==> config.mk <==
export PLATFORM = ihp-sg13g2
export DESIGN_NAME = radio_slot_sequencer_flat
export DESIGN_NICKNAME = d
export VERILOG_FILES = /design/src/rtl/radio_slot_sequencer_if.sv /design/src/rtl/radio_slot_sequencer.sv /design/src/flat_wrapper.sv
export SDC_FILE = /design/constraint.sdc
export NUM_CORES = 1
export LEC_CHECK = 0
export BUFFER_PORTS_ARGS = -buffer_cell sg13g2_buf_4
export CORE_MARGIN = 24
export CORE_UTILIZATION = 53
export CTS_CLUSTER_SIZE = 4
export DETAILED_ROUTE_END_ITERATION = 8
export GPL_ROUTABILITY_DRIVEN = 0
export PLACE_DENSITY = 0.78
export SKIP_CTS_REPAIR_TIMING = 1
export SYNTH_ARGS = -nofsm -noshare
export SYNTH_HDL_FRONTEND = slang
export SYNTH_SLANG_ARGS = --single-unit
==> constraint.sdc <==
create_clock -name clk_6M -period 1.25 [get_ports clk_6M]
set_input_delay 0.375 -clock clk_6M [delete_from_list [all_inputs] [get_ports clk_6M]]
set_output_delay 0.375 -clock clk_6M [all_outputs]
set_load 0.01 [all_outputs]
==> src/rtl/radio_slot_sequencer_if.sv <==
// Link-controller side of the radio slot sequencer:
// burst requests, abort, and status pulses.
interface radio_slot_sequencer_if #(
    parameter int LENW = 12
);
    logic            tx_req_p;
    logic            rx_req_p;
    logic [6:0]      req_fk;
    logic [LENW-1:0] req_len_us;
    logic            abort_p;
    logic            busy;
    logic            done_p;
    logic            drop_p;

    modport master (
        output tx_req_p, rx_req_p, req_fk, req_len_us, abort_p,
        input  busy, done_p, drop_p
    );

    modport slave (
        input  tx_req_p, rx_req_p, req_fk, req_len_us, abort_p,
        output busy, done_p, drop_p
    );
endinterface

==> src/rtl/radio_slot_sequencer.sv <==
// Radio slot sequencer: arbitrates tx/rx bursts, loads the
// synthesizer, waits PLL settle, opens txen/rxen, then guards.
module radio_slot_sequencer #(
    parameter int GUARD_US = 2,
    parameter int LENW     = 12
) (
    input  logic                   clk_6M,
    input  logic                   rstz,
    input  logic                   p_1us,
    input  logic [9:0]             regi_pllsetuptime,
    radio_slot_sequencer_if.slave  lc,
    output logic                   loadfreq_p,
    output logic [6:0]             radio_fk,
    output logic                   txen,
    output logic                   rxen
);
    localparam int CW = (LENW > 10) ? LENW : 10;
    typedef logic [CW-1:0] cnt_t;
    localparam cnt_t CNT_MAX = '1;
    localparam cnt_t GUARD_N = cnt_t'(GUARD_US);

    typedef enum logic [2:0] {
        S_IDLE, S_LOAD, S_SETTLE, S_ACTIVE, S_GUARD
    } state_e;

    state_e          state_q, state_d;
    cnt_t            cnt_q, cnt_d;
    logic [9:0]      set_q, set_d;
    logic            dir_q, dir_d;
    logic [6:0]      fk_q, fk_d;
    logic [LENW-1:0] len_q, len_d;
    logic            pend_v_q, pend_v_d;
    logic            pend_dir_q, pend_dir_d;
    logic [6:0]      pend_fk_q, pend_fk_d;
    logic [LENW-1:0] pend_len_q, pend_len_d;
    logic            done_q, done_d;
    logic            drop_q, drop_d;

    logic is_idle, any_req, counting;
    logic guard_end, seg_end, take_pend, take_req;

    assign is_idle   = (state_q == S_IDLE);
    assign any_req   = lc.tx_req_p | lc.rx_req_p;
    assign counting  = (state_q == S_SETTLE) || (state_q == S_ACTIVE) ||
                       (state_q == S_GUARD);
    assign guard_end = (state_q == S_GUARD) && (cnt_q == GUARD_N);
    assign seg_end   = ((state_q == S_SETTLE) && (cnt_q == cnt_t'(set_q))) ||
                       ((state_q == S_ACTIVE) && (cnt_q == cnt_t'(len_q))) ||
                       guard_end;
    // A pending entry is promoted from IDLE or at the end of the guard.
    assign take_pend = !lc.abort_p && pend_v_q && (is_idle || guard_end);
    assign take_req  = !lc.abort_p && is_idle && !pend_v_q && any_req;

    // State and datapath registers; reset drops the enables at once.
    always_ff @(posedge clk_6M or negedge rstz) begin
        if (!rstz) begin
            state_q    <= S_IDLE;
            cnt_q      <= '0;
            set_q      <= '0;
            dir_q      <= 1'b0;
            fk_q       <= '0;
            len_q      <= '0;
            pend_v_q   <= 1'b0;
            pend_dir_q <= 1'b0;
            pend_fk_q  <= '0;
            pend_len_q <= '0;
            done_q     <= 1'b0;
            drop_q     <= 1'b0;
        end else begin
            state_q    <= state_d;
            cnt_q      <= cnt_d;
            set_q      <= set_d;
            dir_q      <= dir_d;
            fk_q       <= fk_d;
            len_q      <= len_d;
            pend_v_q   <= pend_v_d;
            pend_dir_q <= pend_dir_d;
            pend_fk_q  <= pend_fk_d;
            pend_len_q <= pend_len_d;
            done_q     <= done_d;
            drop_q     <= drop_d;
        end
    end

    // Next-state: abort wins over every phase transition.
    always_comb begin
        state_d = state_q;
        if (lc.abort_p) begin
            state_d = S_IDLE;
        end else begin
            unique case (state_q)
                S_IDLE:   if (take_pend || take_req) state_d = S_LOAD;
                S_LOAD:   state_d = (regi_pllsetuptime == '0) ? S_ACTIVE : S_SETTLE;
                S_SETTLE: if (seg_end) state_d = S_ACTIVE;
                S_ACTIVE: if (seg_end) state_d = S_GUARD;
                S_GUARD:  if (seg_end) state_d = pend_v_q ? S_LOAD : S_IDLE;
                default:  state_d = S_IDLE;
            endcase
        end
    end

    // Datapath: strobe counter, burst latch, pending slot, pulses.
    always_comb begin
        cnt_d      = cnt_q;
        set_d      = set_q;
        dir_d      = dir_q;
        fk_d       = fk_q;
        len_d      = len_q;
        pend_v_d   = pend_v_q;
        pend_dir_d = pend_dir_q;
        pend_fk_d  = pend_fk_q;
        pend_len_d = pend_len_q;
        done_d     = guard_end && !lc.abort_p;
        drop_d     = 1'b0;

        if (state_d != state_q) begin
            cnt_d = '0;
        end else if (p_1us && counting && (cnt_q != CNT_MAX)) begin
            cnt_d = cnt_q + cnt_t'(1);
        end

        if (state_q == S_LOAD) begin
            set_d = regi_pllsetuptime;
        end

        if (take_pend) begin
            dir_d = pend_dir_q;
            fk_d  = pend_fk_q;
            len_d = pend_len_q;
        end else if (take_req) begin
            dir_d = lc.tx_req_p;
            fk_d  = lc.req_fk;
            len_d = lc.req_len_us;
        end

        if (lc.abort_p) begin
            pend_v_d = 1'b0;
            drop_d   = pend_v_q;
        end else if (take_pend) begin
            pend_v_d = 1'b0;
            drop_d   = any_req;
        end else if (take_req) begin
            if (lc.tx_req_p && lc.rx_req_p) begin
                pend_v_d   = 1'b1;
                pend_dir_d = 1'b0;
                pend_fk_d  = lc.req_fk;
                pend_len_d = lc.req_len_us;
            end
        end else if (any_req && !is_idle) begin
            if (pend_v_q) begin
                drop_d = 1'b1;
            end else begin
                pend_v_d   = 1'b1;
                pend_dir_d = lc.tx_req_p;
                pend_fk_d  = lc.req_fk;
                pend_len_d = lc.req_len_us;
                drop_d     = lc.tx_req_p && lc.rx_req_p;
            end
        end
    end

    // Outputs decoded from the current phase and latched burst.
    always_comb begin
        loadfreq_p = (state_q == S_LOAD);
        txen       = (state_q == S_ACTIVE) && dir_q;
        rxen       = (state_q == S_ACTIVE) && !dir_q;
        radio_fk   = fk_q;
        lc.busy    = !is_idle;
        lc.done_p  = done_q;
        lc.drop_p  = drop_q;
    end
endmodule

==> src/flat_wrapper.sv <==
// flat-port wrapper written by rule: the top's interface ports become plain ports
module radio_slot_sequencer_flat 
#(
    parameter int GUARD_US = 2,
    parameter int LENW     = 12
)
  (clk_6M, rstz, p_1us, regi_pllsetuptime, loadfreq_p, radio_fk, txen, rxen, lc_tx_req_p, lc_rx_req_p, lc_req_fk, lc_req_len_us, lc_abort_p, lc_busy, lc_done_p, lc_drop_p);
  radio_slot_sequencer_if #(.LENW(LENW)) lc_i ();
  input  logic clk_6M;
  input  logic rstz;
  input  logic p_1us;
  input  logic [9:0] regi_pllsetuptime;
  output logic loadfreq_p;
  output logic [6:0] radio_fk;
  output logic txen;
  output logic rxen;
  input wire logic [$bits(lc_i.tx_req_p)-1:0] lc_tx_req_p;
  input wire logic [$bits(lc_i.rx_req_p)-1:0] lc_rx_req_p;
  input wire logic [$bits(lc_i.req_fk)-1:0] lc_req_fk;
  input wire logic [$bits(lc_i.req_len_us)-1:0] lc_req_len_us;
  input wire logic [$bits(lc_i.abort_p)-1:0] lc_abort_p;
  output wire logic [$bits(lc_i.busy)-1:0] lc_busy;
  output wire logic [$bits(lc_i.done_p)-1:0] lc_done_p;
  output wire logic [$bits(lc_i.drop_p)-1:0] lc_drop_p;
  assign lc_i.tx_req_p = lc_tx_req_p;
  assign lc_i.rx_req_p = lc_rx_req_p;
  assign lc_i.req_fk = lc_req_fk;
  assign lc_i.req_len_us = lc_req_len_us;
  assign lc_i.abort_p = lc_abort_p;
  assign lc_busy = lc_i.busy;
  assign lc_done_p = lc_i.done_p;
  assign lc_drop_p = lc_i.drop_p;
  radio_slot_sequencer #(.GUARD_US(GUARD_US), .LENW(LENW)) u_core (.clk_6M(clk_6M), .rstz(rstz), .p_1us(p_1us), .regi_pllsetuptime(regi_pllsetuptime), .lc(lc_i), .loadfreq_p(loadfreq_p), .radio_fk(radio_fk), .txen(txen), .rxen(rxen));
endmodule
==> impl_metrics.json, run 1 <==
{
  "grt_pass1_vias": 3398,
  "dpl.hpwl_um": 11000,
  "clock_latency_ns": 0.34,
  "grt_max_degree": 17,
  "rows": 30,
  "overflow": 0,
  "required_ns": 0.88,
  "timing.rr.start": "u_core.state_q[1]",
  "dp_slack_ns": -0.144,
  "finalCritPeriodShare_pct": 109,
  "finalPower_mw": 6.96,
  "rr_worst_depth": 8,
  "crit_slowest_cell": "dfrbpq_2",
  "finalCriticalPeriod_ns": 1.37,
  "syn_nets": 420,
  "n_antenna_cell": 0,
  "path_cells": "nor2b_2 > buf_2 > and3_1 > buf_8",
  "wl_metal2_um": 7860,
  "timing.rr.end": "u_core.cnt_q[7]",
  "worst-path-buf-inv": 2,
  "rsz0062_at_grt": "yes",
  "cts_max_level": 4,
  "crit_arrival_ns": 0.99,
  "grt_first_pass_wirelength_um": 21900,
  "ys_ff_latch": 68,
  "fanout_violations": 1,
  "synth_compound_area_share_pct": 10.2,
  "ys.flop_type": "dfrbpq_1",
  "startpoint_type": "flip-flop",
  "ys_seq_area_share_pct": 46.4,
  "synth_top_area_share_pct": 46.4,
  "violations": "fanout limit, setup timing",
  "drt-wirelength-per-cell_um": 26.1,
  "maxCapViolCount": 0,
  "hold_start": "lc_req_fk[0]",
  "vdd_drop_max_mv": 7.85,
  "dieArea_sq_um": 27000,
  "cellPowerDensity_nw_per_um2": 768,
  "hold_path_class": "input port to flip-flop",
  "avgSynthCellArea_sq_um": 18.6,
  "vias": 3465,
  "p_clk_share_pct": 23.3,
  "die_h_um": 164,
  "status": "finished, violations left",
  "metal3_length_um": 5740,
  "root_buffer": "buf_4",
  "synth.area.top_cells": "dfrbpq_1, mux2_1, a221oi_1, xor2_1, buf_8",
  "tightestPinTransition_ns": 0.225,
  "whs_path_depth": 2,
  "yosysTopAreaCell": "dfrbpq_1",
  "swShare_pct": 20.7,
  "comb_power_share_pct": 20.1,
  "min_to": "u_core.pend_fk_q[0]",
  "drive_above_1_share_pct": 25.6,
  "cts_tree": "done",
  "finalHoldViolations": 0,
  "io_buffers": 47,
  "metal4_length_um": 661,
  "io_pins": 48,
  "slowest_delay_ns": 0.22,
  "synthSimpleGateAreaFrac_pct": 20.4,
  "critPathKind": "flip-flop to output pin",
  "crit_fanout": 5,
  "place_area_sq_um": 8270,
  "fin_ws_ns": -0.118,
  "die_w_um": 164,
  "muxShareOfSynthArea_pct": 7.33,
  "finalSetupViolCount": 32,
  "skew_ns": 0.00967,
  "taps": 0,
  "p_seq_share_pct": 56.6,
  "clockBufferDepth": 2,
  "synth-xor-area-share_pct": 4.86,
  "coreArea_sq_um": 13200,
  "synth_area_sq_um": 7170,
  "antenna_found_initial": 0,
  "internal_power_mw": 5.52,
  "postSynthCellCount": 385,
  "slew_violations": 0,
  "post-route-cell-area_sq_um": 9070,
  "p_leak_nw": 333,
  "drt_iter0_drc": 216,
  "initial_utilization_pct": 54.5,
  "syn2layout_area_growth_pct": 26.4,
  "path_clk_slew_ns": 0.03,
  "drtPass1Iterations": 4,
  "cp_top_family": "simple AND/OR/NAND/NOR gates",
  "synth_comb_area_leader": "simple AND/OR/NAND/NOR gates",
  "p_switching_mw": 1.44,
  "drc": 0,
  "fmax_ghz": 0.731,
  "clkSinkCount": 68,
  "cts_buffers": 17,
  "final_core_util_pct": 68.8,
  "antenna_left": 0,
  "routed_via_density": 6.35,
  "reg2reg_setup_slack_ns": -0.07,
  "nets": 571,
  "synth_warnings": 1,
  "slew_headroom_pct": 91.0,
  "worst_setup_path_end_kind": "output pin",
  "ys_types": 33,
  "drt_wl_total_um": 14300,
  "track_usage_pct": 7.15
}
[logic make-up after synthesis]
group,after synthesis
AO/OA/AOI/OAI,60
XOR/XNOR,24
buffers and inverters,66
flip-flops,68
multiplexers,29
AND/OR/NAND/NOR,138
[power by group through the flow]
stage                     Combinational [mW]  Sequential (mW)  Clock (mW)
after global routing                    1.52             3.99        1.75
after CTS                               1.27             3.93        1.65
after detailed placement                1.25             3.96           0
after floorplan                        0.849             3.90           0
final                                   1.40             3.94        1.62
after global placement                  1.21             3.95           0
[cells in the mapped netlist, types with 4 or more instances]
cell,number
a21oi_1,6
a221oi_1,33
and2_1,25
and3_1,21
buf_1,11
buf_2,4
buf_4,10
buf_8,14
dfrbpq_1,68
inv_1,26
mux2_1,29
nand2_1,11
nand3_1,8
nand4_1,8
nor2_1,9
nor4_1,11
o21ai_1,19
or3_1,26
xor2_1,23
[worst max-delay path by stage]
stage	cells after the start	start	to
after detailed placement	6	regi_pllsetuptime[8]	u_core.cnt_q[7]
after global routing	7	u_core.cnt_q[5]	u_core.len_q[7]
final	4	u_core.state_q[1]	txen
after CTS	4	u_core.state_q[1]	loadfreq_p
after global placement	7	lc_rx_req_p	u_core.len_q[5]
after floorplan	6	lc_rx_req_p	u_core.cnt_q[4]
[sequential cells by signal (all words and copies together), names as in the netlist]
signal,cells
u_core.radio_fk,7
u_core.lc.drop_p,1
u_core.pend_dir_q,1
u_core.pend_v_q,1
u_core.state_q,3
u_core.len_q,12
u_core.pend_fk_q,7
u_core.pend_len_q,12
u_core.cnt_q,12
u_core.set_q,10
u_core.lc.done_p,1
u_core.dir_q,1
[final cells by class]
type	count	area, sq um
repair buffers	172	1990
inverters	26	142
clock inverters	12	65.3
fillers	593	4100
flip-flops and latches	68	3340
clock buffers	17	392
multi-input cells	251	3140
[stage by stage]
step                setup TNS [ns]  std cells  hold WS (ns)
global placement             -2.19        504         0.281
global route                 -5.79        546         0.194
floorplan                        0        385         0.268
CTS                          -2.56        533         0.218
detailed placement           -4.06        504         0.288
finish                       -1.24        546         0.231
[metal layers]
metal	vias to the layer above	part of all wire, %	GRT usage [%]
Metal5	-	0	0
Metal3	128	40	10.6
Metal1	1747	-	-
Metal4	0	4.6	0
Metal2	1590	55	19.0
[placed cells by master, fill, tap and decap left out, types with 25 or more instances in the layout]
cell type   n
dfrbpq_1   63
buf_2      31
buf_8      34
buf_1      73
a221oi_1   33
inv_1      38
and2_1     25
or3_1      25
buf_4      50
mux2_1     29
Note: power is estimated with default switching activity, not from simulation.
==> inputs of run 2 (changes only) <==
--- a/config.mk
+++ b/config.mk
@@ -7,11 +7,11 @@
 export LEC_CHECK = 0
 export BUFFER_PORTS_ARGS = -buffer_cell sg13g2_buf_4
 export CORE_MARGIN = 24
-export CORE_UTILIZATION = 53
+export CORE_UTILIZATION = 45
 export CTS_CLUSTER_SIZE = 4
 export DETAILED_ROUTE_END_ITERATION = 8
 export GPL_ROUTABILITY_DRIVEN = 0
-export PLACE_DENSITY = 0.78
+export PLACE_DENSITY = 0.68
 export SKIP_CTS_REPAIR_TIMING = 1
 export SYNTH_ARGS = -nofsm -noshare
 export SYNTH_HDL_FRONTEND = slang
==> impl_metrics.json, run 2 (same netlist as run 1, synthesis figures left out) <==
{
  "status": "finished, violations left",
  "violations": "fanout limit, setup timing",
  "p_leak_nw": 450,
  "metal4_length_um": 472,
  "clkSinkCount": 68,
  "track_usage_pct": 6.25,
  "grt_first_pass_wirelength_um": 22200,
  "clockBufferDepth": 2,
  "drtPass1Iterations": 4,
  "grt_max_degree": 17,
  "final_cell_mix": "buf_1, buf_4, dfrbpq_1, inv_1, a221oi_1",
  "antenna_left": 0,
  "hold_path_class": "input port to flip-flop",
  "crit_arrival_ns": 0.99,
  "drt_wl_total_um": 13900,
  "routed_via_density": 6.09,
  "swShare_pct": 20.3,
  "drt_iter0_drc": 199,
  "antenna_found_initial": 0,
  "nets": 575,
  "cp_top_family": "simple AND/OR/NAND/NOR gates",
  "rr_worst_depth": 8,
  "io_pins": 48,
  "drive_above_1_share_pct": 26.2,
  "cts_tree": "done",
  "path_clk_slew_ns": 0.03,
  "finalCritPeriodShare_pct": 110,
  "finalHoldViolations": 0,
  "finalPower_mw": 6.91,
  "cts_buffers": 17,
  "place_inst": 505,
  "worst-path-buf-inv": 2,
  "root_buffer": "buf_4",
  "die_w_um": 174,
  "overflow": 0,
  "n_antenna_cell": 0,
  "io_buffers": 47,
  "maxCapViolCount": 0,
  "tightestPinTransition_ns": 0.234,
  "whs_ns": 0.235,
  "metal3_length_um": 5840,
  "fin_cells": 550,
  "syn2layout_area_growth_pct": 27.8,
  "path_cells": "nor2b_2 > buf_2 > and3_1 > buf_8",
  "fin_ws_ns": -0.119,
  "slowest_delay_ns": 0.22,
  "worst_setup_path_end_kind": "output pin",
  "clock_latency_ns": 0.33,
  "dp_slack_ns": -0.104,
  "p_switching_mw": 1.40,
  "crit_fanout": 7,
  "post-route-cell-area_sq_um": 9170,
  "p_clk_share_pct": 23.3,
  "startpoint_type": "flip-flop",
  "skew_ns": 0.00215,
  "p_seq_share_pct": 57.1,
  "dieArea_sq_um": 30400,
  "reg2reg_setup_slack_ns": 0,
  "slew_headroom_pct": 90.7,
  "place_area_sq_um": 8380,
  "crit_cells": 4,
  "taps": 0,
  "crit_slowest_cell": "dfrbpq_2",
  "cellPowerDensity_nw_per_um2": 753,
  "critPathKind": "flip-flop to output pin",
  "initial_utilization_pct": 47.0,
  "rows": 32,
  "rsz0062_at_grt": "yes",
  "final_common_cell": "buf_1",
  "dpl.hpwl_um": 10900,
  "internal_power_mw": 5.51,
  "reg_top3": "u_core.cnt_q (12), u_core.len_q (12), u_core.pend_len_q (12)",
  "finalCriticalPeriod_ns": 1.37,
  "required_ns": 0.88,
  "comb_power_share_pct": 19.6,
  "slew_violations": 0,
  "coreArea_sq_um": 15300,
  "die_h_um": 174,
  "vdd_drop_max_mv": 9.39,
  "fanout_violations": 1,
  "whs_path_depth": 2,
  "cts_max_level": 4,
  "fmax_ghz": 0.730,
  "finalSetupViolCount": 4,
  "vias": 3347,
  "grt_pass1_vias": 3491,
  "wl_metal2_um": 7600,
  "drc": 0,
  "drt-wirelength-per-cell_um": 25.3
}
==> run 2: changes by cell type in the layout (fill, tap and decap cells not counted), sizes merged <==
cell,previous run,this run
buf,189,193
==> run 2: power groups by stage <==
| stage | Combinational (mW) | Sequential [mW] | Clock [mW] |
|---|---|---|---|
| 6_report | 1.35 | 3.94 | 1.61 |
| 5_1_grt | 1.49 | 4.00 | 1.74 |
| 3_5_place_dp | 1.28 | 3.97 | 0 |
| 2_1_floorplan | 0.849 | 3.90 | 0 |
| 4_1_cts | 1.29 | 3.95 | 1.65 |
| 3_3_place_gp | 1.24 | 3.96 | 0 |
==> run 2: worst paths after layout <==
| path | from | to |
|---|---|---|
| max | u_core.state_q[1] | txen |
| min | lc_req_len_us[8] | u_core.pend_len_q[8] |
| max reg2reg | u_core.state_q[2] | u_core.radio_fk[6] |
| min reg2reg | u_core.pend_dir_q | u_core.pend_dir_q |
| max in group asynchronous | rstz | u_core.pend_len_q[7] |
| min in group asynchronous | rstz | u_core.len_q[5] |
==> run 2: through the flow <==
| step | TNS (ns) | util, % |
|---|---|---|
| final | -0.297 | 60.1 |
| after global routing | -2.93 | 60.1 |
| after CTS | -2.40 | 57.9 |
| after detailed placement | -3.71 | 54.9 |
| after global placement | -4.07 | 54.9 |
| after floorplan | 0 | - |
==> run 2: layout make-up <==
class	count	area, sq um
clock buffers	17	392
clock inverters	12	65.3
fillers	791	6100
inverters	26	143
multi-input cells	251	3170
flip-flops and latches	68	3350
repair buffers	176	2050
==> run 2: routing by layer <==
layer,share of wire (%),vias to the layer above,global-route usage [%]
Metal1,-,1753,-
Metal2,55,1504,16.3
Metal3,42,90,9.46
Metal4,3.4,0,0
Metal5,0,-,0
==> run 2: worst reg2reg max path, stage by stage, from the launching register on <==
cell	delay [ns]
dfrbpq_2	0.23
buf_1	0.12
nand4_1	0.15
o21ai_1	0.12
buf_4	0.14
buf_8	0.08
buf_1	0.09
a221oi_1	0.08
or3_1	0.13
